==> config.mk <==
export PLATFORM = ihp-sg13g2
export DESIGN_NAME = shift_seq_unit
export DESIGN_NICKNAME = d
export VERILOG_FILES = /design/src/rtl/shift_seq_unit.sv
export SDC_FILE = /design/constraint.sdc
export NUM_CORES = 1
export LEC_CHECK = 0
export ABC_AREA = 0
export BUFFER_PORTS_ARGS = -buffer_cell sg13g2_buf_4
export CORE_AREA = 22 22 149 152
export CTS_BUF_LIST = sg13g2_buf_8 sg13g2_buf_16
export DETAILED_ROUTE_END_ITERATION = 10
export DIE_AREA = 0 0 171 174
export MAX_ROUTING_LAYER = Metal4
export PLACE_DENSITY = 0.74
export SYNTH_ARGS = -nofsm -noshare
export SYNTH_HDL_FRONTEND = slang
export SYNTH_SLANG_ARGS = --single-unit
==> constraint.sdc <==
create_clock -name clk -period 1.1 [get_ports clk]
set_input_delay 0.165 -clock clk [delete_from_list [all_inputs] [get_ports clk]]
set_output_delay 0.165 -clock clk [all_outputs]
set_load 0.1 [all_outputs]
==> src/rtl/shift_seq_unit.sv <==
// shift_seq_unit
//   Iterative, mode-selectable shifter for the MDR datapath. An accepted
//   request is shifted by up to STEP bits per cycle until the requested
//   amount is consumed, then the result is published on o_val with a
//   one-cycle o_done pulse.
//
//   state   | meaning
//   --------+----------------------------------------------------------
//   S_IDLE  | waiting for i_start; o_busy=0
//   S_SHIFT | consuming cnt, up to STEP bits per cycle
//   S_DONE  | o_done pulse; o_val valid; back to S_IDLE next cycle
//
// Ports
//   clk      clock, all logic on posedge
//   rst      synchronous reset, active-high
//   i_start  request, accepted only in S_IDLE
//   i_val    operand, sampled on the accept cycle
//   i_amt    shift amount 0..DW-1, sampled on the accept cycle
//   i_mode   00 LSL, 01 LSR, 10 ASR, 11 ROL, sampled on the accept cycle
//   o_busy   high in S_SHIFT and S_DONE
//   o_done   one-cycle completion pulse
//   o_val    result register, held until the next completion

module shift_seq_unit #(
  parameter int DW   = 32,
  parameter int STEP = 1,
  parameter int AW   = $clog2(DW)
) (
  input  logic          clk,
  input  logic          rst,
  input  logic          i_start,
  input  logic [DW-1:0] i_val,
  input  logic [AW-1:0] i_amt,
  input  logic [1:0]    i_mode,
  output logic          o_busy,
  output logic          o_done,
  output logic [DW-1:0] o_val
);

  typedef enum logic [1:0] {
    S_IDLE  = 2'd0,
    S_SHIFT = 2'd1,
    S_DONE  = 2'd2
  } state_t;

  localparam logic [AW-1:0] STEP_W = AW'(STEP);

  state_t        state, state_nxt;
  logic [DW-1:0] dreg, dreg_nxt;
  logic [DW-1:0] val_q, val_nxt;
  logic [AW-1:0] cnt, cnt_nxt;
  logic [1:0]    mode, mode_nxt;
  logic [AW-1:0] step_amt;
  logic [AW-1:0] cnt_rem;
  logic [DW-1:0] shifted;

  function automatic logic [DW-1:0] shift_op(input logic [DW-1:0] d,
                                             input logic [AW-1:0] s,
                                             input logic [1:0]    m);
    logic [2*DW-1:0] dbl;
    logic [DW-1:0]   r;
    // Rotate: shift a doubled copy; the upper half holds the rotated word.
    dbl = {d, d} << s;
    case (m)
      2'b00:   r = d << s;
      2'b01:   r = d >> s;
      2'b10:   r = DW'($signed(d) >>> s);
      default: r = dbl[2*DW-1:DW];
    endcase
    return r;
  endfunction

  // Last partial step when the remaining count is below STEP.
  assign step_amt = (cnt < STEP_W) ? cnt : STEP_W;
  assign cnt_rem  = cnt - step_amt;
  assign shifted  = shift_op(dreg, step_amt, mode);

  always_comb begin
    state_nxt = state;
    dreg_nxt  = dreg;
    cnt_nxt   = cnt;
    mode_nxt  = mode;
    val_nxt   = val_q;
    case (state)
      S_IDLE: begin
        if (i_start) begin
          dreg_nxt = i_val;
          cnt_nxt  = i_amt;
          mode_nxt = i_mode;
          if (i_amt == '0) begin
            val_nxt   = i_val;
            state_nxt = S_DONE;
          end else begin
            state_nxt = S_SHIFT;
          end
        end
      end
      S_SHIFT: begin
        dreg_nxt = shifted;
        cnt_nxt  = cnt_rem;
        if (cnt_rem == '0) begin
          val_nxt   = shifted;
          state_nxt = S_DONE;
        end
      end
      S_DONE:  state_nxt = S_IDLE;
      default: state_nxt = S_IDLE;
    endcase
  end

  always_ff @(posedge clk) begin
    if (rst) begin
      state <= S_IDLE;
      dreg  <= '0;
      cnt   <= '0;
      mode  <= '0;
      val_q <= '0;
    end else begin
      state <= state_nxt;
      dreg  <= dreg_nxt;
      cnt   <= cnt_nxt;
      mode  <= mode_nxt;
      val_q <= val_nxt;
    end
  end

  assign o_busy = (state != S_IDLE);
  assign o_done = (state == S_DONE);
  assign o_val  = val_q;

endmodule

After elaboration in Yosys (flattened, before gate mapping)
Cells that the tools add are included.
Widths: inputs -> output; s select.
- flip-flop bits (word level): 73
- bits in latches: 0
- RAM bits: 0
- ROM bits: 0
- bits of input ports: 42
- output and inout bits: 34
- word-level logic and storage cells: 42
- memories: 0
- add/subtract/negate cells: 1
- multiply operators: 0
- divide/modulo/power cells: 0
- magnitude comparators: 1
- equal/unequal tests: 7
- shift-type cells: 4
- multiplexer cells: 14
- bitwise operators: 0
- reductions and logical operators: 10
- operators with widths (cell ; count):
    $mux 32 ; 4
    $pmux 32 s2 ; 2
    $pmux 32 s3 ; 1
    $shl 64x5->64 ; 1
    $shl 32x5->32 ; 1
    $shr 32x5->32 ; 1
    $sshr 32x5->32 ; 1
    $logic_not 5->1 ; 2
    $mux 5 ; 2
    $pmux 5 s2 ; 1
    $mux 2 ; 3
    $ne 2x2->1 const B ; 3
    $reduce_and 2->1 ; 3
    $lt 5x1->1 const B ; 1
    $sub 5x5->5 ; 1
    $eq 2x1->1 const B ; 2
    $eq 2x2->1 const B ; 2
    $logic_not 2->1 ; 2
    $pmux 2 s2 ; 1
    $reduce_and 4->1 ; 1
    $reduce_bool 2->1 ; 2

Logic depth before layout (Yosys ltp)
Gate-level depths: netlist (run 1).
- word-level depth: 6
- depth in mapped cells: 8
- depth with buffers taken out: 5

Worst setup path after synthesis (run 1)
No wires, ideal clock.
- path type: register to register
- from: register cnt[2]
- to: register val_q[0], in the netlist o_val[0]
- setup time: 0.134 ns
- arrival time: 0.970 ns
- required time: 0.966 ns
- path slack: -0.004 ns
- cell stages (with the launch flop): 8
- buffers on the path: 2
- clock period less this slack: 1.104 ns
- path through: dfrbpq_1 > nor3_2 > nand3b_1 > a21o_2 > buf_16 > buf_8 > a21oi_1 > a221oi_1
- longest elaborated chain between the ends: 6
- elaborated cells on any way between the ends: 13
- classes of those cells: add/sub (1); order compare (1); eq/ne (1); shift (4); mux (4); reduce/logical (2)
- ends and longest elaborated chain (element ; line ; source):
    start: declaration ; 51 ; logic [AW-1:0] cnt, cnt_nxt;
    start signal: assignment ; 121 ; cnt <= cnt_nxt;
    $lt 5x1->1 ; 74 ; assign step_amt = (cnt < STEP_W) ? cnt : STEP_W;
    $mux 5 ; 74 ;
    $shl 64x5->64 (tied with other cells) ; 63 ; dbl = {d, d} << s;
    $pmux 32 s3 or $logic_not 5->1 (tied branches) ; 64, 101 ;
    $mux 32 or $ne 2x2->1 (tied branches) ; - ;
    $pmux 32 s2 or $reduce_and 4->1 (tied branches) ; - ;
    end signal: assignment ; 123 ; val_q <= val_nxt;
    end: declaration ; 50 ; logic [DW-1:0] val_q, val_nxt;
Several ways; a longest one is shown, not always the timed one. The select of a mux whose other input is x is not followed.
A chain may end at the register's enable or synchronous reset.

Worst setup path after layout (run 1)
- from: register cnt[3]
- to: register dreg[8]
- longest elaborated chain between the ends: 5
- elaborated cells on any way between the ends: 8
- classes of those cells: order compare (1); shift (4); mux (3)
- ends and longest elaborated chain (element ; line ; source):
    $lt 5x1->1 ; 74 ;
    $mux 5 * ; 74 ;
    $shl 64x5->64 (tied with other cells) ; 63 ;
    $pmux 32 s3 * ; 64 ; case (m)
    $pmux 32 s2 * ; 84 ; case (state)
    end signal: assignment ; 120 ; dreg <= dreg_nxt;
    end: declaration ; 49 ; logic [DW-1:0] dreg, dreg_nxt;
Mark *: on every way between the ends. The rest lies on a longest branch, timed or not.

==> results of run 1 <==
cells by family (layout without fill, tap and decap cells):
kind of cell	Yosys count	after routing	synth area share
AOI/OAI and AO/OA	238	238	0.3249
buffers and inverters	122	294	0.1345
DFF	73	73	0.4577
and+or+nand+nor	72	72	0.07548
muxes	2	2	0.004645
other	1	73	0.0009290
xor gates and xnor gates	1	1	0.001858
cell type report:
| type | count | area, sq um | share of cell area |
|---|---|---|---|
| inverter | 70 | 382.8 | 0.03220 |
| timing repair buffer | 200 | 3257 | 0.2740 |
| multi-input combinational | 313 | 3346 | 0.2814 |
| clock buffer | 17 | 749.3 | 0.06303 |
| clock inverter | 7 | 38.10 | 0.003205 |
| sequential | 73 | 3585 | 0.3016 |
| tie | 73 | 529.8 | 0.04457 |
sequential cells by signal, summed over array words and instances (netlist names):
signal / count
state: 2
cnt: 5
dreg: 32
o_val: 32
mode: 2
routing by layer:
metal | part of all wire | vias up | global-route usage
Metal2 | 0.54 | 2083 | 0.2252
Metal3 | 0.40 | 192 | 0.1195
Metal1 | - | 2302 | -
Metal5 | 0 | - | -
Metal4 | 0.059 | 0 | 0.003140
synthesized netlist by cell type:
master / count
sg13g2_nand4_1: 1
sg13g2_nand3_1: 6
sg13g2_dfrbpq_1: 73
sg13g2_nor3_1: 4
sg13g2_buf_4: 5
sg13g2_nand2b_1: 3
sg13g2_buf_16: 5
sg13g2_nor3_2: 1
sg13g2_xor2_1: 1
sg13g2_nand2_1: 34
sg13g2_and2_1: 3
sg13g2_o21ai_1: 65
sg13g2_inv_1: 69
sg13g2_a221oi_1: 67
sg13g2_buf_2: 17
sg13g2_buf_8: 2
sg13g2_or2_1: 2
sg13g2_buf_1: 23
sg13g2_nor2b_1: 1
sg13g2_nor2_1: 13
sg13g2_a22oi_1: 5
sg13g2_nor4_1: 1
sg13g2_a21oi_1: 100
sg13g2_inv_2: 1
sg13g2_a21o_2: 1
sg13g2_mux2_1: 2
sg13g2_tiehi: 1
sg13g2_nand3b_1: 3
per-stage QoR:
step | util | setup WS, ns | instances | hold WS (ns) | TNS, ns
2_1_floorplan | - | 0.006548 | 581 | 0.2743 | 0
3_3_place_gp | 0.6137 | -0.1436 | 714 | 0.2915 | -3.933
3_5_place_dp | 0.6151 | -0.3008 | 717 | 0.2987 | -11.72
4_1_cts | 0.6940 | -0.07327 | 748 | 0.01269 | -1.765
5_1_grt | 0.7299 | -0.1699 | 753 | 0.02058 | -5.745
6_report | 0.7299 | -0.1133 | 753 | 0.03388 | -2.253
power breakdown:
part | switching [uW] | internal (uW)
Clock | 935 | 2190
Combinational | 1650 | 1450
Sequential | 123 | 4030
Total | 2710 | 7670
placed cells by master (no fill, tap or decap), drive strengths merged:
cell	netlist	final
nor2	13	13
a21oi	100	100
a22oi	5	5
nand2b	3	3
nand2	34	34
dfrbpq	73	73
nand4	1	1
nor4	1	1
xor2	1	1
and2	3	3
nand3b	3	3
tiehi	1	73
mux2	2	2
or2	2	2
inv	70	77
buf	52	217
a21o	1	1
nor2b	1	1
nor3	5	5
a221oi	67	67
o21ai	65	65
nand3	6	6
final timing paths:
check,to
min,o_val[17]
max,dreg[8]
min reg2reg,o_val[23]
max reg2reg,dreg[8]
repair_timing:
item	in CTS	in global routing
gates resized for setup	51	59
endpoints found under the setup margin	62	67
pin swaps	59	56
setup buffers	8	11
hold buffers	0	0
==> results by stage, run 1 <==
Critical path:
- The gate family responsible for the most delay along the worst path is simple AND/OR/NAND/NOR gates.
- Of all nets on the critical path, the largest fanout is 8.
- The worst register-to-register path begins at cnt[3].
- The timing startpoint of the critical path is cnt[3].
- The worst path buffer plus inverter count is 3.
- At the worst endpoint, the required time is 1.23 ns.
- The signal on the critical path passes through nor3_2 -> and2_2 -> buf_8 -> buf_16 -> buf_16 -> o21ai_1 -> a221oi_1.
- The critical path class is reg -> reg.
- Data on the critical path arrives at its endpoint at 1.34 ns.
- The cell with the largest stage delay on the worst path is sg13g2_a221oi_1.
- The count of cell instances traversed by the critical path is 7.
- STA classifies the critical path endpoint as a flop.
- STA classifies the critical path startpoint as a flop.
- The cell type with the highest occurrence count on the critical path is sg13g2_buf_16.
- The highest cell delay on the worst timing path is 0.21 ns.
- The number of cells on the worst reg-to-reg path is 7.
- Setup slack on the worst reg-to-reg path comes out at -0.11 ns.

Placement:
- Summing all placed instances gives a cell area of 0.01002 sq mm.
- The count of input and output buffers is 75.
- The congestion estimate from routability-driven global placement came to 0.6591.
- The HPWL after detailed placement is 13,670 um.

Routing:
- The total wire length is 19,260 um.
- After detailed routing, the wire length on Metal2 is 10,410 um.
- The first routing iteration left 330 violations.
- After detailed routing, the number of vias per cell comes to 6.078.
- Dividing the detail-routed wire length by the instance count gives 25.58 um.
- The Metal3 wire length is 7705 um.
- For this run, the detailed router's first-pass iteration total came to 4.
- Once detail routing completed, the nets flagged for antenna violations numbered 0.
- The total length of routed Metal4 wires is 1138 um.
- The via count of the routed design is 4,577.
- After detailed routing, the number of remaining DRC violations is 0.

STA:
- The worst-margin pin slew is 0.2073 ns.
- Setup repair after global routing could not meet its margin everywhere.
- The setup slack of the critical path after layout is -0.1133 ns.
- The number of max-fanout violations in the final report came to 1.
- The clock period minus final worst setup slack is 1.213 ns.
- The portion of the clock cycle consumed by the worst path in the final layout is 1.103.
- The worst relative slew slack is 0.9173.
- The max-slew violation count is 0.
- On the final layout, the worst clock skew is 0.002876 ns.
- The final setup violation count is 59.
- For this run, the top clock speed supported by timing is 824.2 MHz.
- The final count of hold timing violations is 0.

Layout:
- The repair_antennas step left the layout with diodes totalling 0.
- Counting the fill cells in the layout gives 674.
- The final cell area excluding filler cells is 0.01189 sq mm.
- Of the cells placed in the final design, the portion with a size suffix greater than 1 is 0.2616.
- The area growth from synthesis to layout is 52.16%.
- The net count of the finished layout is 790.

Floorplan:
- For this configuration, the core starts out at a cell density of 0.4797.
- The floorplan step defined a die boundary enclosing 0.02975 sq mm.
- The die is 174 um tall.
- The flow inserted 0 tap cells.
- The floorplan has 34 rows.
- The number of top-level pins is 76.
- The placeable core region is 0.01629 sq mm.
- The die is 171 um wide.

CTS:
- The clock sink total is 73.
- The root buffer selected by CTS is sg13g2_buf_8.
- The number of clock buffers added by TritonCTS is 17.
- At the later pin of the worst-skew pair, clock insertion delay measures 0.29 ns.
- The H-tree was split into 4 levels.
- The clock-pin slew on the worst setup and hold paths is 0.03 ns.
- TritonCTS built the clock tree.
- The clock tree buffer depth is 2.

Power:
- Overall power consumption after layout is estimated at 10,380 uW.
- The total leakage power is 0.4010 uW.
- VDD sags by at most 11.39 mV.
- The power per cell area is 873.2 mW/mm^2.

Synth:
- By area the synthesized netlist is led by sg13g2_dfrbpq_1 (46%), sg13g2_a221oi_1 (12%), sg13g2_a21oi_1 (12%).
- The share of the Yosys chip area taken by registers is 0.4577.
- The flip-flop and latch count after synthesis is 73.
- The largest area contributor in the netlist is sg13g2_dfrbpq_1.
- After technology mapping, the gate count stands at 509.
- Each instance of the synthesized netlist takes up on average 15.35 sq um.
- For this run, the number of Yosys warnings is 1.
- The share of synthesized area in the top cell type comes to 0.4577.
- The area of the mapped netlist is 0.007813 sq mm.
- After synthesis, the netlist uses 28 different library cells.

Outcome:
- The run finished, with violations left.
- The checks that failed: fanout limit, setup timing.

GRT:
- The via count of the first global-routing pass is 4,497.
- The first-pass GRT wire length is 29,010 um.
- The number of antenna violations at the first check in global routing is 0.
- Across every metal layer, demand over resource in global routing totals 0.1162.
- The residual overflow from global routing is 0.
- Entering global routing, the biggest net connects 17 pins.

Job:
- The reported max-cap violation count is 0.

Hold path:
- In this run the worst hold path is classified as in -> reg.
- The startpoint of the lowest-slack hold path is rst.
- The worst hold path was traced through 2 stages.
Note: power is estimated with default switching activity, not from simulation.
==> run 2, diff against run 1 <==
SETUP_SLACK_MARGIN = 0.05   (was not set)
==> run 2 against run 1 <==
  * Clock skew increased by 0.0022 ns
  * Register-to-register slack about the same
  * Count of clock-buffer cells in the layout unchanged
  * Fmax decreased by 0.84%
  * Non-clock buffer count increased by 14
  * Routed wire length increased by 0.44%
  * Critical path type unchanged
  * Largest power group unchanged
  * The run still ends with fanout limit, setup timing unresolved
  * Clock power about the same
==> results by stage, run 2 (synthesized netlist as in run 1, its figures left out) <==
Outcome:
- The flow ran to the end, but the final reports show violations.
- The checks that failed: fanout limit, setup timing.

Layout:
- After the last flow step, the layout net total stands at 804.
- From synthesis to final layout, the design area changed by 52.16%.
- The repair_antennas step left the layout with diodes totalling 0.
- The number of filler cells placed in the layout is 659.
- In the layout the commonest cells are sg13g2_inv_1 (83), sg13g2_a21oi_1 (78), sg13g2_buf_4 (75), sg13g2_buf_1 (75), sg13g2_tiehi (73).
- The layout cell share with drive strength beyond 1 is 0.2787.
- Leaving out fill and tap cells, the most frequent cell in the layout is sg13g2_inv_1.
- At the end of the flow the core is filled with cells to 0.7299.
- The finished cells cover 0.01189 sq mm.

Placement:
- The global placer's final weighted congestion is 0.6331.
- After legalization and detailed placement, the total HPWL measured 13,410 um.
- Port buffering added 75 buffers.
- The cell area after placement is 0.009914 sq mm.

Critical path:
- The critical path goes through nor3_2 -> nand3b_1 -> a21o_2 -> buf_16 -> buf_16 -> a221oi_1.
- In this run the critical register-to-register path is launched from cnt[2].
- The critical path endpoint is o_val[24].
- The capture instance of the worst register-to-register path is o_val[24].
- The timing startpoint of the critical path is cnt[2].
- For the worst setup path, the data required time is 1.24 ns.
- The arrival time of data at the critical path endpoint is 1.36 ns.
- The reg2reg setup slack is -0.12 ns.
- The critical path crosses 6 cells after its start point.
- For the worst flop-to-flop path, the logic depth is 6.
- The cell type with the highest occurrence count on the critical path is sg13g2_buf_16.
- The sort of element at the start of the critical path is a flop.
- In this run the worst path has a maximum fanout of 8.
- The sort of element at the end of the critical path is a flop.
- The cell with the largest stage delay on the worst path is sg13g2_a21o_2.
- Together, buffers and inverters on the worst path number 2.
- The critical path class is reg -> reg.
- The largest single stage delay on the critical path is 0.23 ns.
- The gate family responsible for the most delay along the worst path is compound AO/OA/AOI/OAI gates.

Floorplan:
- The flow inserted 0 tap cells.
- The area enclosed by the die boundary is 0.02975 sq mm.
- The floorplan step set the die height to 174 um.
- In this run the standard cell core region covers 0.01629 sq mm.
- The effective utilization at floorplan is 0.4797.
- The number of top-level pins is 76.
- The horizontal die dimension is 171 um.
- The row count is 34.

Routing:
- After detailed routing, the wire length on Metal2 is 10,850 um.
- In the routed layout, each cell is associated on average with a via count of 6.055.
- The first TritonRoute pass finished after 4 iterations.
- Wire segments on Metal4 add up to 1094 um in the final route.
- The post-detailed-route wirelength per cell is 24.96 um.
- The initial DRC count is 373.
- The total wire length is 19,340 um.
- The final antenna-violating net count is 0.
- After detailed routing, the number of remaining DRC violations is 0.
- Summed over all nets, wire length on Metal3 after detailed routing comes to 7395 um.
- The final route contains 4,693 vias.

Power:
- The power per cell area is 860.0 mW/mm^2.
- The internal power component is 7518 uW.
- For this design the static power due to leakage is 0.3991 uW.
- The sum of internal, switching and leakage power is 10,220 uW.
- The switching power is 2705 uW.
- The worst supply voltage drop on vdd is 75.20 mV.
- The fraction of power spent switching nets is 0.2646.
- The clock group share of total power is 0.310.
- The logic gate share of total power is 0.283.
- The share of total power dissipated in sequential elements is 0.407.

Hold path:
- The startpoint identified for the worst hold timing path is i_start.
- The class of the tightest hold or removal check is in -> reg.

CTS:
- The root buffer selected by CTS is sg13g2_buf_8.
- The clock sink total is 73.
- The clock tree buffer depth is 2.
- The clock-pin slew on the worst setup and hold paths is 0.03 ns.
- Clock latency on the worst-skew pair, taken at its later pin, is 0.29 ns.
- The quantity of hold-fixing buffers added after cts is 0.
- The number of CTS-inserted buffers is 17.
- TritonCTS built the clock tree.
- CTS built an H-tree with a depth of 4.

STA:
- The tightest hold path in the finished design has a slack of 0.08676 ns.
- The worst-margin pin slew is 0.2120 ns.
- The setup slack of the critical path after layout is -0.1235 ns.
- Setup violations remaining at the end of the flow were counted as 61.
- The max-slew violation count is 0.
- Subtracting the final worst setup slack from the clock period gives 1.223 ns.
- After routing, the total negative slack on setup checks comes to -3.947 ns.
- The portion of the clock cycle consumed by the worst path in the final layout is 1.112.
- Setup repair after global routing could not meet its margin everywhere.
- The final count of hold timing violations is 0.
- The clock skew after layout is 0.005090 ns.
- Timing would allow up to 817.3 MHz.
- The number of max-fanout violations in the final report is 1.
- The worst relative slew slack is 0.9155.

Job:
- Max-cap violations in this run came to 0.

GRT:
- The via count of the first global-routing pass is 4,580.
- The maximum number of pins on one net before global-route repair is 17.
- The first global-routing pass estimated 29,760 um of wire.
- The residual overflow from global routing is 0.
- The number of antenna violations at the first check in global routing is 0.
- For this run, the total global-route usage over all layers was measured as 0.1192.
[run 2: changes by cell type in the layout (fill, tap and decap cells not counted), moves of 3 or more]
cell and change:
sg13g2_buf_8 +4, sg13g2_buf_16 -7, sg13g2_buf_2 +8, sg13g2_nand2_1 -12
sg13g2_buf_4 -3, sg13g2_inv_1 +7, sg13g2_buf_1 +12, sg13g2_nand2_2 +12
[run 2: worst register-to-register path, delay by kind of cell, from the launching register on]
kind            cells  stage delay [ns]
buf+inv             2             0.19
compound gates      2             0.39
flops               1             0.19
simple gates        2             0.31
[run 2: metal layers]
metal | vias up | global-route usage | share of wire
Metal5 | - | - | 0
Metal4 | 0 | 0.004336 | 0.057
Metal3 | 206 | 0.1184 | 0.38
Metal2 | 2135 | 0.2349 | 0.56
Metal1 | 2352 | - | -
[run 2: final cells by class]
class                           count  area (sq um)  area share
Tie cell                           73         529.8     0.04457
Sequential cell                    73          3589      0.3019
Timing Repair Buffer              214          3150      0.2650
Inverter                           70         384.7     0.03236
Clock buffer                       17         749.3     0.06303
Multi-Input combinational cell    313          3404      0.2863
Clock inverter                     15         81.65    0.006868
[run 2: worst min path at each step]
stage / endpoint / slack (ns) / cells past startpoint
after floorplan: mode[0] / 0.27 / 2
after CTS: o_val[24] / 0.07 / 3
after global placement: o_val[14] / 0.29 / 2
final: cnt[4] / 0.09 / 3
after global routing: o_val[7] / 0.07 / 3
after detailed placement: o_val[24] / 0.30 / 2
[run 2: what timing repair did]
item / 4_1_cts / 5_1_grt
pin swaps: 59 / 40
setup endpoints to repair: 64 / 72
gates resized for setup: 71 / 44
setup buffers: 26 / 9
[run 2: stage by stage]
| stage | setup slack (ns) | std cells |
|---|---|---|
| finish | -0.1235 | 775 |
| global placement | -0.09916 | 711 |
| detailed placement | -0.1323 | 711 |
| CTS | -0.04489 | 769 |
| floorplan | 0.01961 | 581 |
| global route | -0.1936 | 775 |
[run 2: power groups by stage]
| stage | logic (uW) | registers, uW | clock network [uW] |
|---|---|---|---|
| floorplan | 1090 | 4610 | 0 |
| global placement | 2220 | 4170 | 0 |
| detailed placement | 2270 | 4170 | 0 |
| CTS | 2690 | 4150 | 3210 |
| global route | 3080 | 4190 | 3320 |
| finish | 2900 | 4160 | 3160 |
==> run 3, diff against run 2 <==
CORE_AREA = 22 22 169 172   (was 22 22 149 152)
DIE_AREA = 0 0 191 194   (was 0 0 171 174)
PLACE_DENSITY = not set   (was 0.74)
==> run 3 against run 2 <==
  * Routed wire length fell by 4.5%
  * Clock skew rose by 0.0042 ns
  * First-iteration DRC count fell by 29%
  * Critical path depth rose by 3
  * Worst hold slack got worse by 0.047 ns
  * Cell count fell by 0.65%
  * Largest power group unchanged
  * Via count fell by 4.3%
  * Core utilization fell by 18 points
  * The flow still finishes with violations (fanout limit, setup timing)
  * Worst setup slack improved by 0.020 ns
  * Critical path type unchanged
  * Largest cell class unchanged
  * Count of clock-buffer cells in the layout did not move
  * Combinational power rose by 6%
==> results by stage, run 3 (synthesized netlist as in run 1, its figures left out) <==
Outcome:
- The run finished, with violations left.
- The checks that failed: fanout limit, setup timing.

Placement:
- The count of buffers added on input and output ports is 75.
- The worst slack at placement is -0.3628 ns.
- The HPWL after detailed placement is 14,070 um.
- The global placer's final weighted congestion is 0.6345.

Floorplan:
- The die is 194 um tall.
- The effective utilization at floorplan is 0.3608.
- The number of top-level pins is 76.
- The horizontal die dimension is 191 um.
- The number of well taps is 0.
- The placeable core region is 0.02165 sq mm.
- The area enclosed by the die boundary is 0.03705 sq mm.
- Row generation in the floorplan step produced 39 rows.

Routing:
- After detailed routing, the average wire length per cell comes to 23.99 um.
- The number of remaining DRC errors is 0.
- Dividing the detail-routed via count by the number of cells gives 5.832.
- The iteration count of the initial detailed-routing pass is 5.
- The via count of the routed design is 4,491.
- The total wire length is 18,480 um.
- The initial DRC count is 265.
- The final antenna-violating net count is 0.

CTS:
- The clock latency reported for the late side of the worst-skew pair is 0.30 ns.
- The quantity of hold-fixing buffers added after cts is 0.
- The clock tree from TritonCTS is done.
- The clock tree synthesis step divided the H-tree into 4 levels.
- The root buffer selected by CTS is sg13g2_buf_8.
- Counting along the longest clock path gives a buffer depth of 2.
- The clock sink total is 73.
- After clock tree synthesis, the clock-pin slew on the worst setup and hold paths is 0.03 ns.
- The number of CTS-inserted buffers is 17.

STA:
- The portion of the clock cycle consumed by the worst path in the final layout is 1.094.
- The worst hold margin is 0.04011 ns.
- The number of max-fanout violations in the final report came to 1.
- Setup violations remaining at the end of the flow were counted as 61.
- Across the routed clock network, the largest skew measured is 0.009324 ns.
- The clock period minus final worst setup slack is 1.203 ns.
- The final count of hold timing violations is 0.
- The worst-margin pin slew is 0.2324 ns.
- Setup repair after global routing could not meet its margin everywhere.
- The max-slew violation count is 0.
- The setup slack of the critical path after layout is -0.1031 ns.
- The maximum frequency from static timing analysis is 831.2 MHz.
- The worst relative slew slack is 0.9073.

Layout:
- From synthesis to final layout, the design area changed by 53.69%.
- In the layout the commonest cells are sg13g2_inv_1 (83), sg13g2_a21oi_1 (82), sg13g2_buf_4 (82).
- The count of antenna diodes in the layout is 0.
- The net count of the finished layout is 799.
- In the final layout, the share of cells above drive strength 1 is 0.2714.
- The most common cell after layout, fill and taps aside is sg13g2_inv_1.

Critical path:
- The signal on the critical path passes through nor3_2 -> buf_1 -> and2_2 -> buf_8 -> buf_16 -> buf_1 -> a221oi_1 -> inv_1 -> a221oi_1.
- The startpoint identified for the worst register-to-register timing path is cnt[3].
- The data required time of the critical path is 1.23 ns.
- Together, buffers and inverters on the worst path number 5.
- The reg2reg setup slack is -0.10 ns.
- The cell with the largest stage delay on the worst path is sg13g2_dfrbpq_2.
- The arrival time of data at the critical path endpoint is 1.34 ns.
- By startpoint and endpoint, the worst setup path is classified as reg -> reg.
- The maximum fanout count along the critical path is 7.
- In this design, the stage delay of the slowest critical-path cell is 0.19 ns.
- The sort of element at the end of the critical path is a flop.
- The worst register-to-register path ends at dreg[0].
- The worst setup path is launched from a flop.
- The worst register-to-register path has a depth of 9.
- The gate family responsible for the most delay along the worst path is buffers and inverters.

Hold path:
- The path class of the tightest hold or removal check is in -> reg.
- The cell depth of the worst min-delay path is 2.
- The startpoint identified for the worst hold timing path is rst.
- The endpoint with the worst hold slack is dreg[20].

GRT:
- Global routing finished with a remaining overflow of 0.
- The number of antenna violations at the first check in global routing came to 0.
- The via count of the first global-routing pass is 4,462.
- The first global-routing pass estimated 28,330 um of wire.
- In the global route stage, overall resource usage came out at 0.09235.
- Entering global routing, the biggest net connects 17 pins.

Job:
- The reported max-cap violation count is 0.

Power:
- Power spread over the standard cell area amounts to 864.7 mW/mm^2.
- In this run the static leakage power is 0.7150 uW.
- The worst supply voltage drop on vdd is 21.27 mV.
[run 3: repair_timing]
item                       CTS  global route
pin swaps                   49            48
cloned                       0             0
setup buffers               17            12
setup endpoints to repair   68            73
resized for setup           59            57
[run 3: worst reg2reg max path, stage delays in order (launching register included)]
cell             delay (ns)
sg13g2_dfrbpq_2        0.19
sg13g2_nor3_2          0.05
sg13g2_buf_1           0.07
sg13g2_and2_2          0.11
sg13g2_buf_8           0.09
sg13g2_buf_16          0.09
sg13g2_buf_1           0.07
sg13g2_a221oi_1        0.15
sg13g2_inv_1           0.07
sg13g2_a221oi_1        0.16
[run 3: worst max-delay path by stage]
stage | slack [ns] | cells after the start | end | from
after floorplan | 0.02 | 7 | o_val[0] | cnt[3]
after global placement | -0.10 | 7 | o_val[30] | i_amt[3]
after detailed placement | -0.36 | 7 | dreg[14] | cnt[4]
after CTS | -0.06 | 7 | o_val[21] | cnt[4]
after global routing | -0.21 | 8 | dreg[0] | cnt[3]
final | -0.10 | 9 | dreg[0] | cnt[3]
[run 3: power by group]
group / internal [uW] / total [uW] / switching (uW)
Clock: 2210 / 3170 / 953
Combinational: 1450 / 3060 / 1610
Sequential: 4030 / 4160 / 128
Total: 7690 / 10400 / 2690
[run 3: layer usage]
layer | vias to the layer above | part of all wire | wire length [um] | global-route usage
Metal1 | 2341 | - | - | -
Metal2 | 2011 | 0.57 | 10450 | 0.1774
Metal3 | 139 | 0.40 | 7340 | 0.09789
Metal4 | 0 | 0.037 | 687 | 0
Metal5 | - | 0 | 0 | -
[run 3: cell type report]
class,count,area (sq um)
multi-input cells,313,3353
inverters,70,384.7
repair buffers,209,3326
clock inverters,15,81.65
flip-flops and latches,73,3583
fillers,1158,9645
tie cells,73,529.8
clock buffers,17,749.3
[run 3: stage by stage]
step	TNS [ns]	std cells	util	total power, uW	area (sq um)
2_1_floorplan	0	581	-	5696	8352
3_3_place_gp	-5.056	710	0.4579	6404	9914
3_5_place_dp	-11.78	711	0.4582	6450	9921
4_1_cts	-1.767	759	0.5235	10020	11340
5_1_grt	-8.616	770	0.5546	10770	12010
6_report	-3.376	770	0.5546	10380	12010
